### config.mk
export PLATFORM = ihp-sg13g2
export DESIGN_NAME = seven_seg_scan_scheduler_flat
export DESIGN_NICKNAME = d
export VERILOG_FILES = /design/src/rtl/seven_seg_scan_scheduler_pkg.sv /design/src/rtl/seven_seg_scan_scheduler_if.sv /design/src/rtl/seven_seg_scan_scheduler_decode.sv /design/src/rtl/seven_seg_scan_scheduler.sv /design/src/flat_wrapper.sv
export SDC_FILE = /design/constraint.sdc
export NUM_CORES = 1
export LEC_CHECK = 0
export BUFFER_PORTS_ARGS = -buffer_cell sg13g2_buf_4
export CAP_MARGIN = 20
export CORE_MARGIN = 25
export CORE_UTILIZATION = 59
export DETAILED_ROUTE_END_ITERATION = 6
export HOLD_SLACK_MARGIN = 0.12
export PLACE_DENSITY = 0.82
export SYNTH_ARGS = -nofsm -noshare
export SYNTH_HDL_FRONTEND = slang
export SYNTH_SLANG_ARGS = --single-unit
### constraint.sdc
create_clock -name clk -period 2.3 [get_ports clk]
set_clock_uncertainty 0.05 [all_clocks]
set_input_delay 0.115 -clock clk [delete_from_list [all_inputs] [get_ports clk]]
set_output_delay 0.115 -clock clk [all_outputs]
set_load 0.01 [all_outputs]
### src/rtl/seven_seg_scan_scheduler_pkg.sv
// -----------------------------------------------------------------------------
// seven_seg_scan_scheduler_pkg
// Shared types and constants for the four-digit seven-segment scan scheduler.
//   scan_state_t : scan FSM states (IDLE, BLANK, SHOW)
//   SEG_BLANK    : segment bus value with every segment and dp dark (active-low)
//   ANODE_OFF    : all digit enables off (active-low)
//   GLYPH_TABLE  : BCD code -> active-low segments a..g (bit 6 = a, bit 0 = g);
//                  codes 10-15 render blank
//   anode_for()  : active-low one-hot digit enable for a digit index
// -----------------------------------------------------------------------------
package seven_seg_scan_scheduler_pkg;

    typedef enum logic [1:0] {
        IDLE  = 2'd0,
        BLANK = 2'd1,
        SHOW  = 2'd2
    } scan_state_t;

    localparam logic [7:0] SEG_BLANK   = 8'hFF;
    localparam logic [3:0] ANODE_OFF   = 4'b1111;
    localparam logic [6:0] GLYPH_BLANK = 7'b1111111;

    localparam logic [6:0] GLYPH_TABLE [16] = '{
        7'b0000001,  // 0
        7'b1001111,  // 1
        7'b0010010,  // 2
        7'b0000110,  // 3
        7'b1001100,  // 4
        7'b0100100,  // 5
        7'b0100000,  // 6
        7'b0001111,  // 7
        7'b0000000,  // 8
        7'b0000100,  // 9
        GLYPH_BLANK, GLYPH_BLANK, GLYPH_BLANK,
        GLYPH_BLANK, GLYPH_BLANK, GLYPH_BLANK
    };

    function automatic logic [3:0] anode_for(input logic [1:0] idx);
        return ~(4'b0001 << idx);
    endfunction

endpackage

### src/rtl/seven_seg_scan_scheduler_if.sv
// -----------------------------------------------------------------------------
// seven_seg_scan_scheduler_if
// Bundles the producer handshake and the display pins of the scan scheduler.
//   enable       : 1 = scan the display, 0 = dark / idle
//   load         : producer offers digits_in / dp_in
//   load_ready   : shadow register free; load taken when load && load_ready
//   digits_in    : four BCD nibbles, [3:0] = digit0 (rightmost)
//   dp_in        : decimal point per digit, 1 = lit
//   sevenSegment : active-low segments, [7:1] = a..g, [0] = dp
//   anode        : active-low digit enables, anode[i] -> digit i
//   frame_done   : one-cycle pulse in the last SHOW cycle of digit3
// master = producer / board side, slave = scheduler.
// -----------------------------------------------------------------------------
interface seven_seg_scan_scheduler_if;
    logic        enable;
    logic        load;
    logic        load_ready;
    logic [15:0] digits_in;
    logic [3:0]  dp_in;
    logic [7:0]  sevenSegment;
    logic [3:0]  anode;
    logic        frame_done;

    modport master (
        output enable, load, digits_in, dp_in,
        input  load_ready, sevenSegment, anode, frame_done
    );

    modport slave (
        input  enable, load, digits_in, dp_in,
        output load_ready, sevenSegment, anode, frame_done
    );
endinterface

### src/rtl/seven_seg_scan_scheduler_decode.sv
// -----------------------------------------------------------------------------
// seven_seg_scan_scheduler_decode
// Combinational BCD to seven-segment decoder (active-low, a..g).
//   i_code : 4-bit code; 0-9 give digit glyphs, 10-15 give a blank digit
//   o_seg  : segments a..g, bit 6 = a
// -----------------------------------------------------------------------------
module seven_seg_scan_scheduler_decode
    import seven_seg_scan_scheduler_pkg::*;
(
    input  logic [3:0] i_code,
    output logic [6:0] o_seg
);

    assign o_seg = GLYPH_TABLE[i_code];

endmodule

### src/rtl/seven_seg_scan_scheduler.sv
// -----------------------------------------------------------------------------
// seven_seg_scan_scheduler
// Time-multiplexes one shared segment bus across four digits. Each digit is
// preceded by BLANK_CYCLES with all anodes off (anti-ghosting) and then driven
// for REFRESH_DIV cycles. New values enter a shadow register and are copied to
// the displayed (active) register only at a frame boundary or while idle, so a
// frame never mixes old and new digits.
// Ports:
//   clk  : system clock
//   rst  : asynchronous, active-low reset
//   bus  : seven_seg_scan_scheduler_if.slave (handshake + display pins)
// Parameters:
//   REFRESH_DIV  : SHOW cycles per digit
//   BLANK_CYCLES : dark cycles before each digit, must be >= 1
// Build option:
//   LEADING_ZERO_BLANK_EN : when defined, a leading run of zero digits
//   (digit3, digit3..2, digit3..1) is blanked; digit0 always shows and decimal
//   points are still honoured.
// -----------------------------------------------------------------------------
module seven_seg_scan_scheduler
    import seven_seg_scan_scheduler_pkg::*;
#(
    parameter int REFRESH_DIV  = 50000,
    parameter int BLANK_CYCLES = 500
) (
    input  logic                     clk,
    input  logic                     rst,
    seven_seg_scan_scheduler_if.slave bus
);

    localparam logic [31:0] SHOW_LAST  = 32'(REFRESH_DIV - 1);
    localparam logic [31:0] BLANK_LAST = 32'(BLANK_CYCLES - 1);

    scan_state_t r_state;
    scan_state_t w_state_next;
    logic [31:0] r_cnt;
    logic [31:0] w_cnt_next;
    logic [1:0]  r_idx;
    logic [1:0]  w_idx_next;
    logic        w_frame_end;

    logic [15:0] r_shadow_digits;
    logic [3:0]  r_shadow_dp;
    logic        r_pending;
    logic [15:0] r_active_digits;
    logic [3:0]  r_active_dp;

    logic        w_load_accept;
    logic        w_transfer;

    logic [3:0]  r_anode;
    logic [7:0]  r_seg;
    logic [3:0]  w_anode_next;
    logic [7:0]  w_seg_next;
    logic [3:0]  w_lz_blank;
    logic [3:0]  w_code;
    logic [6:0]  w_glyph;

    // ---------------------------------------------------------------- FSM
    always_comb begin
        w_state_next = r_state;
        w_cnt_next   = r_cnt;
        w_idx_next   = r_idx;
        w_frame_end  = 1'b0;
        if (!bus.enable) begin
            // Dropping enable always restarts the next scan from digit0.
            w_state_next = IDLE;
            w_cnt_next   = '0;
            w_idx_next   = '0;
        end else begin
            case (r_state)
                IDLE: begin
                    w_state_next = BLANK;
                    w_cnt_next   = '0;
                    w_idx_next   = '0;
                end
                BLANK: begin
                    if (r_cnt == BLANK_LAST) begin
                        w_state_next = SHOW;
                        w_cnt_next   = '0;
                    end else begin
                        w_cnt_next = r_cnt + 32'd1;
                    end
                end
                SHOW: begin
                    if (r_cnt == SHOW_LAST) begin
                        w_state_next = BLANK;
                        w_cnt_next   = '0;
                        w_idx_next   = r_idx + 2'd1;
                        w_frame_end  = (r_idx == 2'd3);
                    end else begin
                        w_cnt_next = r_cnt + 32'd1;
                    end
                end
                default: begin
                    w_state_next = IDLE;
                    w_cnt_next   = '0;
                    w_idx_next   = '0;
                end
            endcase
        end
    end

    // ------------------------------------------------- handshake / transfer
    // A transfer only ever happens with pending set, and a load is only taken
    // with pending clear, so the two can never coincide.
    assign w_load_accept = bus.load && !r_pending;
    assign w_transfer    = r_pending && (w_frame_end || (r_state == IDLE));

    // ------------------------------------------------ leading-zero blanking
`ifdef LEADING_ZERO_BLANK_EN
    logic [3:1] w_nib_zero;
    genvar gi;
    generate
        for (gi = 1; gi < 4; gi++) begin : g_nib_zero
            assign w_nib_zero[gi] = (r_active_digits[gi*4 +: 4] == 4'd0);
        end
    endgenerate
    // Blank a digit only when it and every more-significant digit are zero.
    assign w_lz_blank = {w_nib_zero[3], &w_nib_zero[3:2], &w_nib_zero[3:1], 1'b0};
`else
    assign w_lz_blank = 4'b0000;
`endif

    // ------------------------------------------------------ output datapath
    // Outputs are computed from the next state/index so the registered pins
    // line up exactly with the state register.
    assign w_code = w_lz_blank[w_idx_next] ? 4'hF
                                           : r_active_digits[{w_idx_next, 2'b00} +: 4];

    seven_seg_scan_scheduler_decode u_decode (
        .i_code (w_code),
        .o_seg  (w_glyph)
    );

    assign w_seg_next   = (w_state_next == SHOW) ? {w_glyph, ~r_active_dp[w_idx_next]}
                                                 : SEG_BLANK;
    assign w_anode_next = (w_state_next == SHOW) ? anode_for(w_idx_next) : ANODE_OFF;

    // ------------------------------------------------------------ registers
    always_ff @(posedge clk or negedge rst) begin
        if (!rst) begin
            r_state         <= IDLE;
            r_cnt           <= '0;
            r_idx           <= '0;
            r_anode         <= ANODE_OFF;
            r_seg           <= SEG_BLANK;
            r_pending       <= 1'b0;
            r_shadow_digits <= 16'hFFFF;
            r_shadow_dp     <= 4'b0000;
            r_active_digits <= 16'hFFFF;
            r_active_dp     <= 4'b0000;
        end else begin
            r_state <= w_state_next;
            r_cnt   <= w_cnt_next;
            r_idx   <= w_idx_next;
            r_anode <= w_anode_next;
            r_seg   <= w_seg_next;

            if (w_load_accept) begin
                r_shadow_digits <= bus.digits_in;
                r_shadow_dp     <= bus.dp_in;
            end

            if (w_transfer) begin
                r_active_digits <= r_shadow_digits;
                r_active_dp     <= r_shadow_dp;
            end

            if (w_transfer) begin
                r_pending <= 1'b0;
            end else if (w_load_accept) begin
                r_pending <= 1'b1;
            end
        end
    end

    assign bus.load_ready   = ~r_pending;
    assign bus.frame_done   = w_frame_end;
    assign bus.anode        = r_anode;
    assign bus.sevenSegment = r_seg;

endmodule

### src/flat_wrapper.sv
// flat-port wrapper written by rule: the top's interface ports become plain ports
module seven_seg_scan_scheduler_flat import seven_seg_scan_scheduler_pkg::*;
#(
    parameter int REFRESH_DIV  = 50000,
    parameter int BLANK_CYCLES = 500
)
  (clk, rst, bus_enable, bus_load, bus_digits_in, bus_dp_in, bus_load_ready, bus_sevenSegment, bus_anode, bus_frame_done);
  seven_seg_scan_scheduler_if bus_i ();
  input  logic clk;
  input  logic rst;
  input wire logic [$bits(bus_i.enable)-1:0] bus_enable;
  input wire logic [$bits(bus_i.load)-1:0] bus_load;
  input wire logic [$bits(bus_i.digits_in)-1:0] bus_digits_in;
  input wire logic [$bits(bus_i.dp_in)-1:0] bus_dp_in;
  output wire logic [$bits(bus_i.load_ready)-1:0] bus_load_ready;
  output wire logic [$bits(bus_i.sevenSegment)-1:0] bus_sevenSegment;
  output wire logic [$bits(bus_i.anode)-1:0] bus_anode;
  output wire logic [$bits(bus_i.frame_done)-1:0] bus_frame_done;
  assign bus_i.enable = bus_enable;
  assign bus_i.load = bus_load;
  assign bus_i.digits_in = bus_digits_in;
  assign bus_i.dp_in = bus_dp_in;
  assign bus_load_ready = bus_i.load_ready;
  assign bus_sevenSegment = bus_i.sevenSegment;
  assign bus_anode = bus_i.anode;
  assign bus_frame_done = bus_i.frame_done;
  seven_seg_scan_scheduler #(.REFRESH_DIV(REFRESH_DIV), .BLANK_CYCLES(BLANK_CYCLES)) u_core (.clk(clk), .rst(rst), .bus(bus_i));
endmodule
; ---- Word-level counts from Yosys, hierarchy flattened
; Memory sizes are Yosys's and may differ from the RTL's.
; Index checks and enable logic that the tools add are counted.
; Widths: inputs -> output; s select.
[op_classes]
n_addsub = 2
order_cmp = 2
n_eq_ne = 6
n_shift = 2
muxes = 25
bitwise = 4
n_reduce_logical = 6
[op_table]
columns = op, count
row1 = $mux 32, 3
row2 = $pmux 32 s2, 1
row3 = $add 32x1->32 const B, 1
row4 = $eq 32x16->1 const B, 1
row5 = $eq 32x9->1 const B, 1
row6 = $shiftx 16x5->4, 1
row7 = $mux 7, 2
row8 = $mux 2, 5
row9 = $mux 4, 2
row10 = $mux 8, 1
row11 = $mux 1, 7
row12 = $eq 2x2->1 const B, 3
row13 = $pmux 2 s3, 1
row14 = $ge 5x5->1 const B, 1
row15 = $not 4->5, 1
row16 = $bmux 1 s2, 2
row17 = $not 4->4, 1
row18 = $pmux 2 s2, 1
row19 = $shl 1x2->4 const A, 1
row20 = $lt 2x3->1 const B, 1
row21 = $add 2x1->2 const B, 1
row22 = $eq 2x1->1 const B, 1
row23 = $logic_and 1x1->1, 2
row24 = $logic_not 2->1, 1
row25 = 4 further kinds, 5
[word_totals]
register_bits = 89
romBits = 112
inputBits = 24
output_inout_bits = 14
elab_cells = 58
mem_count = 1
[memory_table]
columns = memory, depth, word_bits, rd, rd_clocked_by_memory_dff, write_ports, line
row1 = (no name shown), 16, 7, 1, 0, 0, seven_seg_scan_scheduler_decode.sv:14  ; assign o_seg = GLYPH_TABLE[i_code];

; ---- Depth between registers and ports, before layout
; Gate-level depths: netlist (run 1).
[logic_depth]
ltp_word = 12
ltp_mapped = 12
depth_no_buf = 11

; ---- Cells and area by module
; A second synthesis (run 1) with hierarchy kept.
[hier_totals]
cells_unflattened = 408
hier_area_um2 = 7625.8
[by_module_without_submodules]
columns = mod, instances, cells_per_inst, area_each_um2, seq_area_each_um2
row1 = seven_seg_scan_scheduler, 1, 383, 7410.0, 4360.0
row2 = seven_seg_scan_scheduler_decode, 1, 25, 215.9, 0.0

; ---- Worst setup path before layout (run 1)
; OpenSTA, ideal clock, no wires.
[synth_timing]
path_kind = register to register
start = reg u_core.r_cnt[14]
end = reg u_core.r_seg[4] (netlist: u_core.bus.sevenSegment[4])
setup_ns = 0.133
t_arrival_ns = 1.683
t_required_ns = 2.117
setup_slack_ns = 0.433
path_stages_with_launch = 12
n_path_buf = 0
period_less_slack_ns = 1.867
path_cell_list = dfrbpq_1 > nand2_1 > or4_2 > nor4_2 > and4_1 > o21ai_1 > inv_2 > mux2_1 > mux2_2 > o21ai_1 > a21o_1 > a21oi_1
[synth_between]
elab_chain_len = 12
word_cells_on_any_way = 19
cone_classes = eq/ne: 3 / shift: 1 / mux: 13 / bitwise: 1 / memory: 1
[synth_lines]
columns = element, line
row1 = from (decl), seven_seg_scan_scheduler.sv:36  ; logic [31:0] r_cnt;
row2 = from (signal assigned), seven_seg_scan_scheduler.sv:155  ; r_cnt <= w_cnt_next;
row3 = $eq 32x16->1 (*), seven_seg_scan_scheduler.sv:86  ; if (r_cnt == SHOW_LAST) begin
row4 = $mux 2 (*), seven_seg_scan_scheduler.sv:86
row5 = $pmux 2 s2 (*), seven_seg_scan_scheduler.sv:71  ; case (r_state)
row6 = $mux 2 (*), seven_seg_scan_scheduler.sv:65  ; if (!bus.enable) begin
row7 = named net u_core.w_idx_next[1], seven_seg_scan_scheduler.sv:39  ; logic [1:0] w_idx_next;
row8 = branches (longest 2 deep; another with $shiftx 16x5->4), -
row9 = $mux 4 (*), seven_seg_scan_scheduler.sv:128  ; assign w_code = w_lz_blank[w_idx_next] ? 4'hF
row10 = $not 4->5 (not written as such) (*), seven_seg_scan_scheduler_decode.sv:14
row11 = $mem_v2 16x7 (*), -
row12 = $mux 7 (not written as such) (*) (2 in a row), seven_seg_scan_scheduler_decode.sv:14
row13 = $mux 8 (*), seven_seg_scan_scheduler.sv:136  ; assign w_seg_next = (w_state_next == SHOW) ? {w_glyph, ~r_active_dp[w_idx_next]}
row14 = to (signal assigned), seven_seg_scan_scheduler.sv:158  ; r_seg <= w_seg_next;
row15 = to (decl), seven_seg_scan_scheduler.sv:52  ; logic [7:0] r_seg;
; Mark *: on every way through the listed nets, which the timed path passes. The select of a mux whose other input is x is not followed.
; A chain may end at the register's enable or synchronous reset.

; ---- Worst setup path in the final report (run 1)
[layout_timing]
start = reg u_core.r_cnt[14]
end = reg u_core.r_seg[1] (netlist: u_core.bus.sevenSegment[1])
[layout_between]
elab_chain_len = 12
word_cells_on_any_way = 19
cone_classes = eq/ne: 3 / shift: 1 / mux: 13 / bitwise: 1 / memory: 1
[layout_lines]
columns = element, line
row1 = branches (longest 11 deep; another with $mem_v2 16x7), -
row2 = $mux 8 (*), seven_seg_scan_scheduler.sv:136
; Every way passes the cells marked *. The select of a mux whose other input is x is not followed.

==> results of run 1 <==
-- how the worst max path moves through the flow --
stage                      from                         end  slack, ns  cells past startpoint
2_1_floorplan  u_core.r_cnt[14]  u_core.bus.sevenSegment[4]       0.43                     11
3_3_place_gp   u_core.r_cnt[14]  u_core.bus.sevenSegment[1]       0.26                     10
3_5_place_dp   u_core.r_cnt[14]  u_core.bus.sevenSegment[2]       0.14                     11
4_1_cts        u_core.r_cnt[13]  u_core.bus.sevenSegment[2]       0.12                     12
5_1_grt        u_core.r_cnt[21]  u_core.bus.sevenSegment[1]      -0.04                     12
6_report       u_core.r_cnt[14]  u_core.bus.sevenSegment[1]        0.1                     12
-- area by class of cell --
cell class / count / share of cell area
clock inverters: 7 / 0.00410
inverters: 29 / 0.0172
multi-input cells: 278 / 0.313
clock buffers: 17 / 0.0421
repair buffers: 114 / 0.155
flip-flops and latches: 89 / 0.469
-- per-stage QoR --
step	area (µm²)	hold WS, ns	utilization
2_1_floorplan	7540	0.146	-
3_3_place_gp	8250	0.219	0.670
3_5_place_dp	8250	0.219	0.670
4_1_cts	9240	0.228	0.750
5_1_grt	9300	0.226	0.755
6_report	9300	0.243	0.755
-- sequential cells by signal, indices dropped and copies added (netlist names) --
name	cells
u_core.r_active_dp	4
u_core.r_pending	1
u_core.r_cnt	32
u_core.r_shadow_dp	4
u_core.r_shadow_digits	16
u_core.bus.anode	4
u_core.r_state	2
u_core.r_active_digits	16
u_core.bus.sevenSegment	8
u_core.r_idx	2
-- power by group --
part           switching [mW]  total (mW)  internal [mW]
Clock                   0.385       0.919          0.534
Combinational           0.205       0.455          0.250
Sequential             0.0825        2.45           2.37
-- logic make-up after synthesis --
kind of cell              after synthesis  share of synthesized area
muxes                                  24                     0.0585
DFF                                    89                      0.578
AOI/OAI and AO/OA                      65                     0.0818
xor gates and xnor gates               30                     0.0577
buffers and inverters                  43                     0.0378
and+or+nand+nor                       159                      0.186
-- synthesized netlist by cell type (all sizes together) --
cell | instances | area share
nor4 | 7 | 0.014
a221oi | 2 | 0.0038
buf | 14 | 0.017
a21oi | 12 | 0.014
inv | 29 | 0.021
or2 | 4 | 0.0048
a21o | 2 | 0.0034
o21ai | 44 | 0.053
nand2b | 5 | 0.0060
xnor2 | 12 | 0.023
and3 | 4 | 0.0067
and4 | 7 | 0.014
dfrbpq | 89 | 0.58
and2 | 11 | 0.013
nand3 | 9 | 0.011
nor2b | 7 | 0.0089
nand2 | 53 | 0.051
xor2 | 18 | 0.035
or4 | 1 | 0.0022
a22oi | 5 | 0.0072
nor3 | 8 | 0.011
nand4 | 4 | 0.0058
mux2 | 24 | 0.058
nor2 | 39 | 0.038
-- what timing repair did --
item                                    CTS  global route
setup buffers                             0             7
hold buffers                             34             0
endpoints found under the setup margin    0             6
hold endpoints to repair                 40             0
resized for setup                         0             2
-- layer usage --
metal / part of all wire / global-route usage / up-vias / wire length (µm)
Metal1: - / - / 1692 / -
Metal2: 0.55 / 0.196 / 1507 / 7550
Metal3: 0.39 / 0.101 / 126 / 5370
Metal4: 0.062 / 0.00429 / 0 / 852
Metal5: 0 / 0 / - / 0
-- worst max-delay path, delay by kind of cell (launching register included) --
kind | cells | cell delay, ns
compound gates | 5 | 0.68
simple gates | 5 | 0.83
flops | 1 | 0.23
buf+inv | 2 | 0.29
==> impl_metrics.csv, run 1 <==
group,metric,value,unit
floorplanning,ioPinCount,38,
floorplanning,tapCellCount,0,
global_route,antenna_found_initial,0,
critical_path,critPathMaxFanout,6,
final_layout,instances_no_fill,534,
global_route,grt_start_max_net_pins,17,
final_layout,nNetsFinal,553,
logic_synthesis,netlist_instances,410,
floorplanning,die_area,26600,µm²
timing,fin_crit_sh,0.958,
drt,drc,0,
critical_path,max_stage_delay,0.29,ns
timing,finalHoldViolCount,0,
timing,timing.final.ws_setup,0.0969,ns
drt,dr.pass1.iters,4,
clocking,htreeDepth,4,
final_layout,layout_commonest_cell,"dfrbpq_1",
critical_path,cp.required,2.47,ns
final_layout,antenna_cells,0,
timing,layout_min_cycle_time,2.20,ns
critical_path,critical_path.cell_chain,"nand2_1 > or4_2 > nor4_2 > and3_1 > o21ai_1 > buf_2 > and2_1 > a22oi_1 > buf_1 > o21ai_1 > a21o_1 > a21oi_1",
status,status,"finished with violations",
floorplanning,start_util,0.613,
worst_hold_path,min_from,"u_core.r_shadow_digits[9]",
logic_synthesis,synthDistinctLibCells,33,
power_and_ir_drop,powerDensity,412,nW/µm²
worst_hold_path,hold_path.class,"flip-flop to flip-flop",
global_route,grt_pass1_vias,3251,
placement,place.detailed.hpwl,9.09,mm
placement,port_buffers,37,
timing,tns,0,ns
final_layout,area_delta_synth_final,23.3,%
critical_path,regToRegSetupSlack,0.1,ns
placement,dp_cells,469,
floorplanning,rows,29,
critical_path,path_common_cell,"o21ai_1",
logic_synthesis,syn_nets,434,
critical_path,crit_path_end_kind,"flip-flop",
global_route,grt_pass1_wl,21.5,mm
logic_synthesis,seq_area_frac_synth,0.578,
job,cap_violations,0,
timing,drv_slew,0,
clocking,cts_buffers,17,
clocking,clkTransAtPathRegs,0.03,ns
drt,ant_nets,0,
global_route,grt_overflow,0,
global_route,grt_usage,0.0725,
logic_synthesis,yosysWarnings,1,
clocking,clockBufferDepth,2,
placement,place_congestion,0.494,
final_layout,multiInputGateArea,2910,µm²
worst_hold_path,worstHoldPathCells,2,
floorplanning,die_w,163,µm
logic_synthesis,syn_area,7540,µm²
critical_path,rr_worst_depth,12,
critical_path,start_kind,"flip-flop",
critical_path,regToRegStartpoint,"u_core.r_cnt[14]",
final_layout,seq_area,4360,µm²
timing,drv_fanout,1,
critical_path,worst-setup-path-type,"flip-flop to flip-flop",
drt,wl,13.8,mm
final_layout,fill_cells,470,
floorplanning,core-area,12300,µm²
placement,dpl_worst_slack,0.145,ns
final_layout,final_cell_mix,"dfrbpq_1, nand2_1, o21ai_1, nor2_1, buf_1",
critical_path,reg2reg_to,"u_core.bus.sevenSegment[1]",
timing,max_freq,454,MHz
clocking,cts_sinks,89,
timing,finalSetupViolations,0,
critical_path,critPathArrivalTime,2.37,ns
logic_synthesis,ys_seq_elements,89,
timing,tightest_slew,0.437,ns
clocking,clockRootBuffer,"buf_4",
critical_path,critPathSlowestCell,"or4_2",
logic_synthesis,synth_area_per_cell,18.4,µm²
clocking,clk_latency,0.35,ns
power_and_ir_drop,ir_drop,0.00538,V
power_and_ir_drop,p_leak,265,nW
drt,vias_per_cell,6.23,
final_layout,drive_gt1_frac,0.133,
worst_hold_path,worstHoldEndpoint,"u_core.r_active_digits[9]",
timing,slew_headroom,0.826,
clocking,cts_tree,"built",
status,violations,"max-fanout violations",
drt,vias,3325,
power_and_ir_drop,power,3.83,mW
drt,wire_per_inst,25.8,µm
drt,drtIter0Drc,191,
floorplanning,die_h,163,µm
Power figures use the tool's default switching activity.
==> inputs of run 2 (changes only) <==
==> constraint.sdc (replaced) <==
create_clock -name clk -period 2.3 [get_ports clk]
set_clock_uncertainty 0.05 [all_clocks]
set_input_delay 0.46 -clock clk [delete_from_list [all_inputs] [get_ports clk]]
set_output_delay 0.46 -clock clk [all_outputs]
set_load 0.01 [all_outputs]
==> run 2 against run 1 <==
Against the previous run:
- the flow still finishes with violations (max-fanout violations)
- via count down 8.8%
- die area did not move
- combinational power down 26%
- worst setup slack better by 0.011 ns
- sequential power about the same
- first-iteration DRC count shrank 29%
- global-route usage decreased by 1.1 points
- critical path type is now flip-flop to output port
- largest cell class unchanged
- largest power group unchanged
==> impl_metrics.csv, run 2 (synthesis gave the netlist of run 1 again) <==
group,metric,value,unit
power_and_ir_drop,clkPwrFrac,0.248,
global_route,antenna_found_initial,0,
placement,place_congestion,0.492,
clocking,cts_buffers,17,
floorplanning,rows,29,
critical_path,critPathSlowestCell,"or4_2",
final_layout,instances_no_fill,498,
final_layout,nNetsFinal,517,
clocking,clockRootBuffer,"buf_4",
timing,drv_fanout,1,
timing,finalHoldViolCount,0,
critical_path,critPathMaxFanout,5,
clocking,clk_latency,0.34,ns
critical_path,start_kind,"flip-flop",
critical_path,rr_worst_depth,12,
final_layout,layout_commonest_cell,"dfrbpq_1",
critical_path,crit_path_end_kind,"output port",
floorplanning,tapCellCount,0,
status,status,"finished with violations",
timing,max_freq,456,MHz
drt,drc,0,
worst_hold_path,worstHoldPathCells,2,
floorplanning,die_w,163,µm
global_route,grt_usage,0.0614,
final_layout,largest_register,"u_core.r_cnt",
placement,port_buffers,37,
final_layout,area_delta_synth_final,15.4,%
drt,ant_nets,0,
clocking,htreeDepth,4,
timing,slew_headroom,0.851,
timing,finalSetupViolations,0,
final_layout,largest_reg_flops,32,
drt,vias_per_cell,6.09,
power_and_ir_drop,switching_share,0.169,
floorplanning,core-area,12300,µm²
timing,drv_slew,0,
critical_path,worst-path-buf-inv,2,
placement,dp_cells,470,
critical_path,cp.required,1.79,ns
floorplanning,die_area,26600,µm²
critical_path,reg2reg_to,"u_core.bus.sevenSegment[2]",
global_route,grt_pass1_vias,3056,
clocking,clkTransAtPathRegs,0.04,ns
power_and_ir_drop,intPower,3.07,mW
critical_path,critPathArrivalTime,1.68,ns
final_layout,seq_area,4360,µm²
critical_path,max_stage_delay,0.28,ns
drt,vias,3033,
floorplanning,die_h,163,µm
floorplanning,ioPinCount,38,
clocking,cts_tree,"built",
final_layout,fill_cells,533,
timing,tightest_slew,0.373,ns
job,cap_violations,0,
power_and_ir_drop,p_leak,283,nW
timing,fin_crit_sh,0.953,
final_layout,multiInputGateArea,2900,µm²
final_layout,drive_gt1_frac,0.151,
power_and_ir_drop,seqPwrFrac,0.661,
final_layout,top_regs,"u_core.r_cnt x32, u_core.r_active_digits x16, u_core.r_shadow_digits x16",
status,violations,"max-fanout violations",
global_route,grt_overflow,0,
clocking,cts_sinks,89,
critical_path,regToRegSetupSlack,0.11,ns
final_layout,antenna_cells,0,
drt,drtIter0Drc,136,
drt,wire_per_inst,23.1,µm
worst_hold_path,worstHoldEndpoint,"u_core.r_shadow_digits[1]",
drt,wl,11.5,mm
placement,place.detailed.hpwl,8.83,mm
critical_path,regToRegStartpoint,"u_core.r_cnt[14]",
clocking,clockBufferDepth,2,
timing,layout_min_cycle_time,2.19,ns
power_and_ir_drop,p_sw,0.626,mW
global_route,grt_pass1_wl,18.7,mm
critical_path,crit_family,"simple AND/OR/NAND/NOR gates",
floorplanning,start_util,0.613,
global_route,grt_start_max_net_pins,17,
power_and_ir_drop,powerDensity,425,nW/µm²
power_and_ir_drop,pwr-share-comb,0.091,
worst_hold_path,hold_path.class,"input port to flip-flop",
power_and_ir_drop,ir_drop,0.00458,V
final_layout,final_cell_mix,"dfrbpq_1, nand2_1, o21ai_1, nor2_1, buf_4",
timing,tns,0,ns
critical_path,critical_path.cell_chain,"nand2_2 > or4_2 > nor4_2 > buf_2 > nand3_1 > or2_1 > nor2_2 > buf_4",
worst_hold_path,min_from,"bus_digits_in[1]",
critical_path,worst-setup-path-type,"flip-flop to output port",
drt,dr.pass1.iters,4,
==> run 2: cell count changes in the layout (fill, tap and decap cells not counted), sizes merged <==
cell / previous run / this run
dlygate4sd3: 34 / 0
buf: 97 / 95
==> run 2: timing repair <==
item / 4_1_cts / 5_1_grt
setup buffers: 0 / 4
resized for setup: 0 / 5
hold buffers: 0 / 0
endpoints found under the setup margin: 0 / 9
==> run 2: per-stage QoR <==
stage                     area [µm²]  utilization  worst slack, ns  hold WS (ns)  power [mW]
after CTS                       8660        0.703           0.0161         0.208        3.72
after floorplan                 7540            -            0.433         0.213        2.68
final                           8700        0.707            0.107         0.222        3.70
after global placement          8230        0.668            0.217         0.226        2.78
after detailed placement        8230        0.668            0.132         0.227        2.81
after global routing            8700        0.707         -0.00460         0.191        3.83
==> run 2: layer usage <==
metal   vias up  GRT usage  wire length (µm)
Metal5        -          0                 0
Metal3       46     0.0931              4950
Metal1     1616          -                 -
Metal4        0          0               199
Metal2     1371      0.160              6360
==> run 2: worst max path at each step <==
stage | from | to | slack [ns] | cells past startpoint
after floorplan | u_core.r_cnt[14] | u_core.bus.sevenSegment[4] | 0.43 | 11
after global placement | u_core.r_cnt[14] | u_core.bus.sevenSegment[2] | 0.22 | 10
after detailed placement | u_core.r_cnt[30] | u_core.bus.sevenSegment[2] | 0.13 | 10
after CTS | u_core.r_cnt[14] | bus_frame_done | 0.02 | 8
after global routing | u_core.r_cnt[14] | bus_frame_done | -0.005 | 8
final | u_core.r_cnt[14] | bus_frame_done | 0.11 | 8
==> run 2: cell type report <==
type,count,area share
flip-flops and latches,89,0.501
multi-input cells,278,0.334
repair buffers,78,0.0970
clock buffers,17,0.0450
inverters,29,0.0183
clock inverters,7,0.00438
==> run 2: power by group through the flow <==
| stage | clock, mW | combinational, mW | sequential (mW) |
|---|---|---|---|
| floorplan | 0 | 0.245 | 2.44 |
| global placement | 0 | 0.320 | 2.46 |
| detailed placement | 0 | 0.337 | 2.47 |
| CTS | 0.933 | 0.338 | 2.45 |
| global route | 0.990 | 0.377 | 2.46 |
| finish | 0.918 | 0.338 | 2.44 |
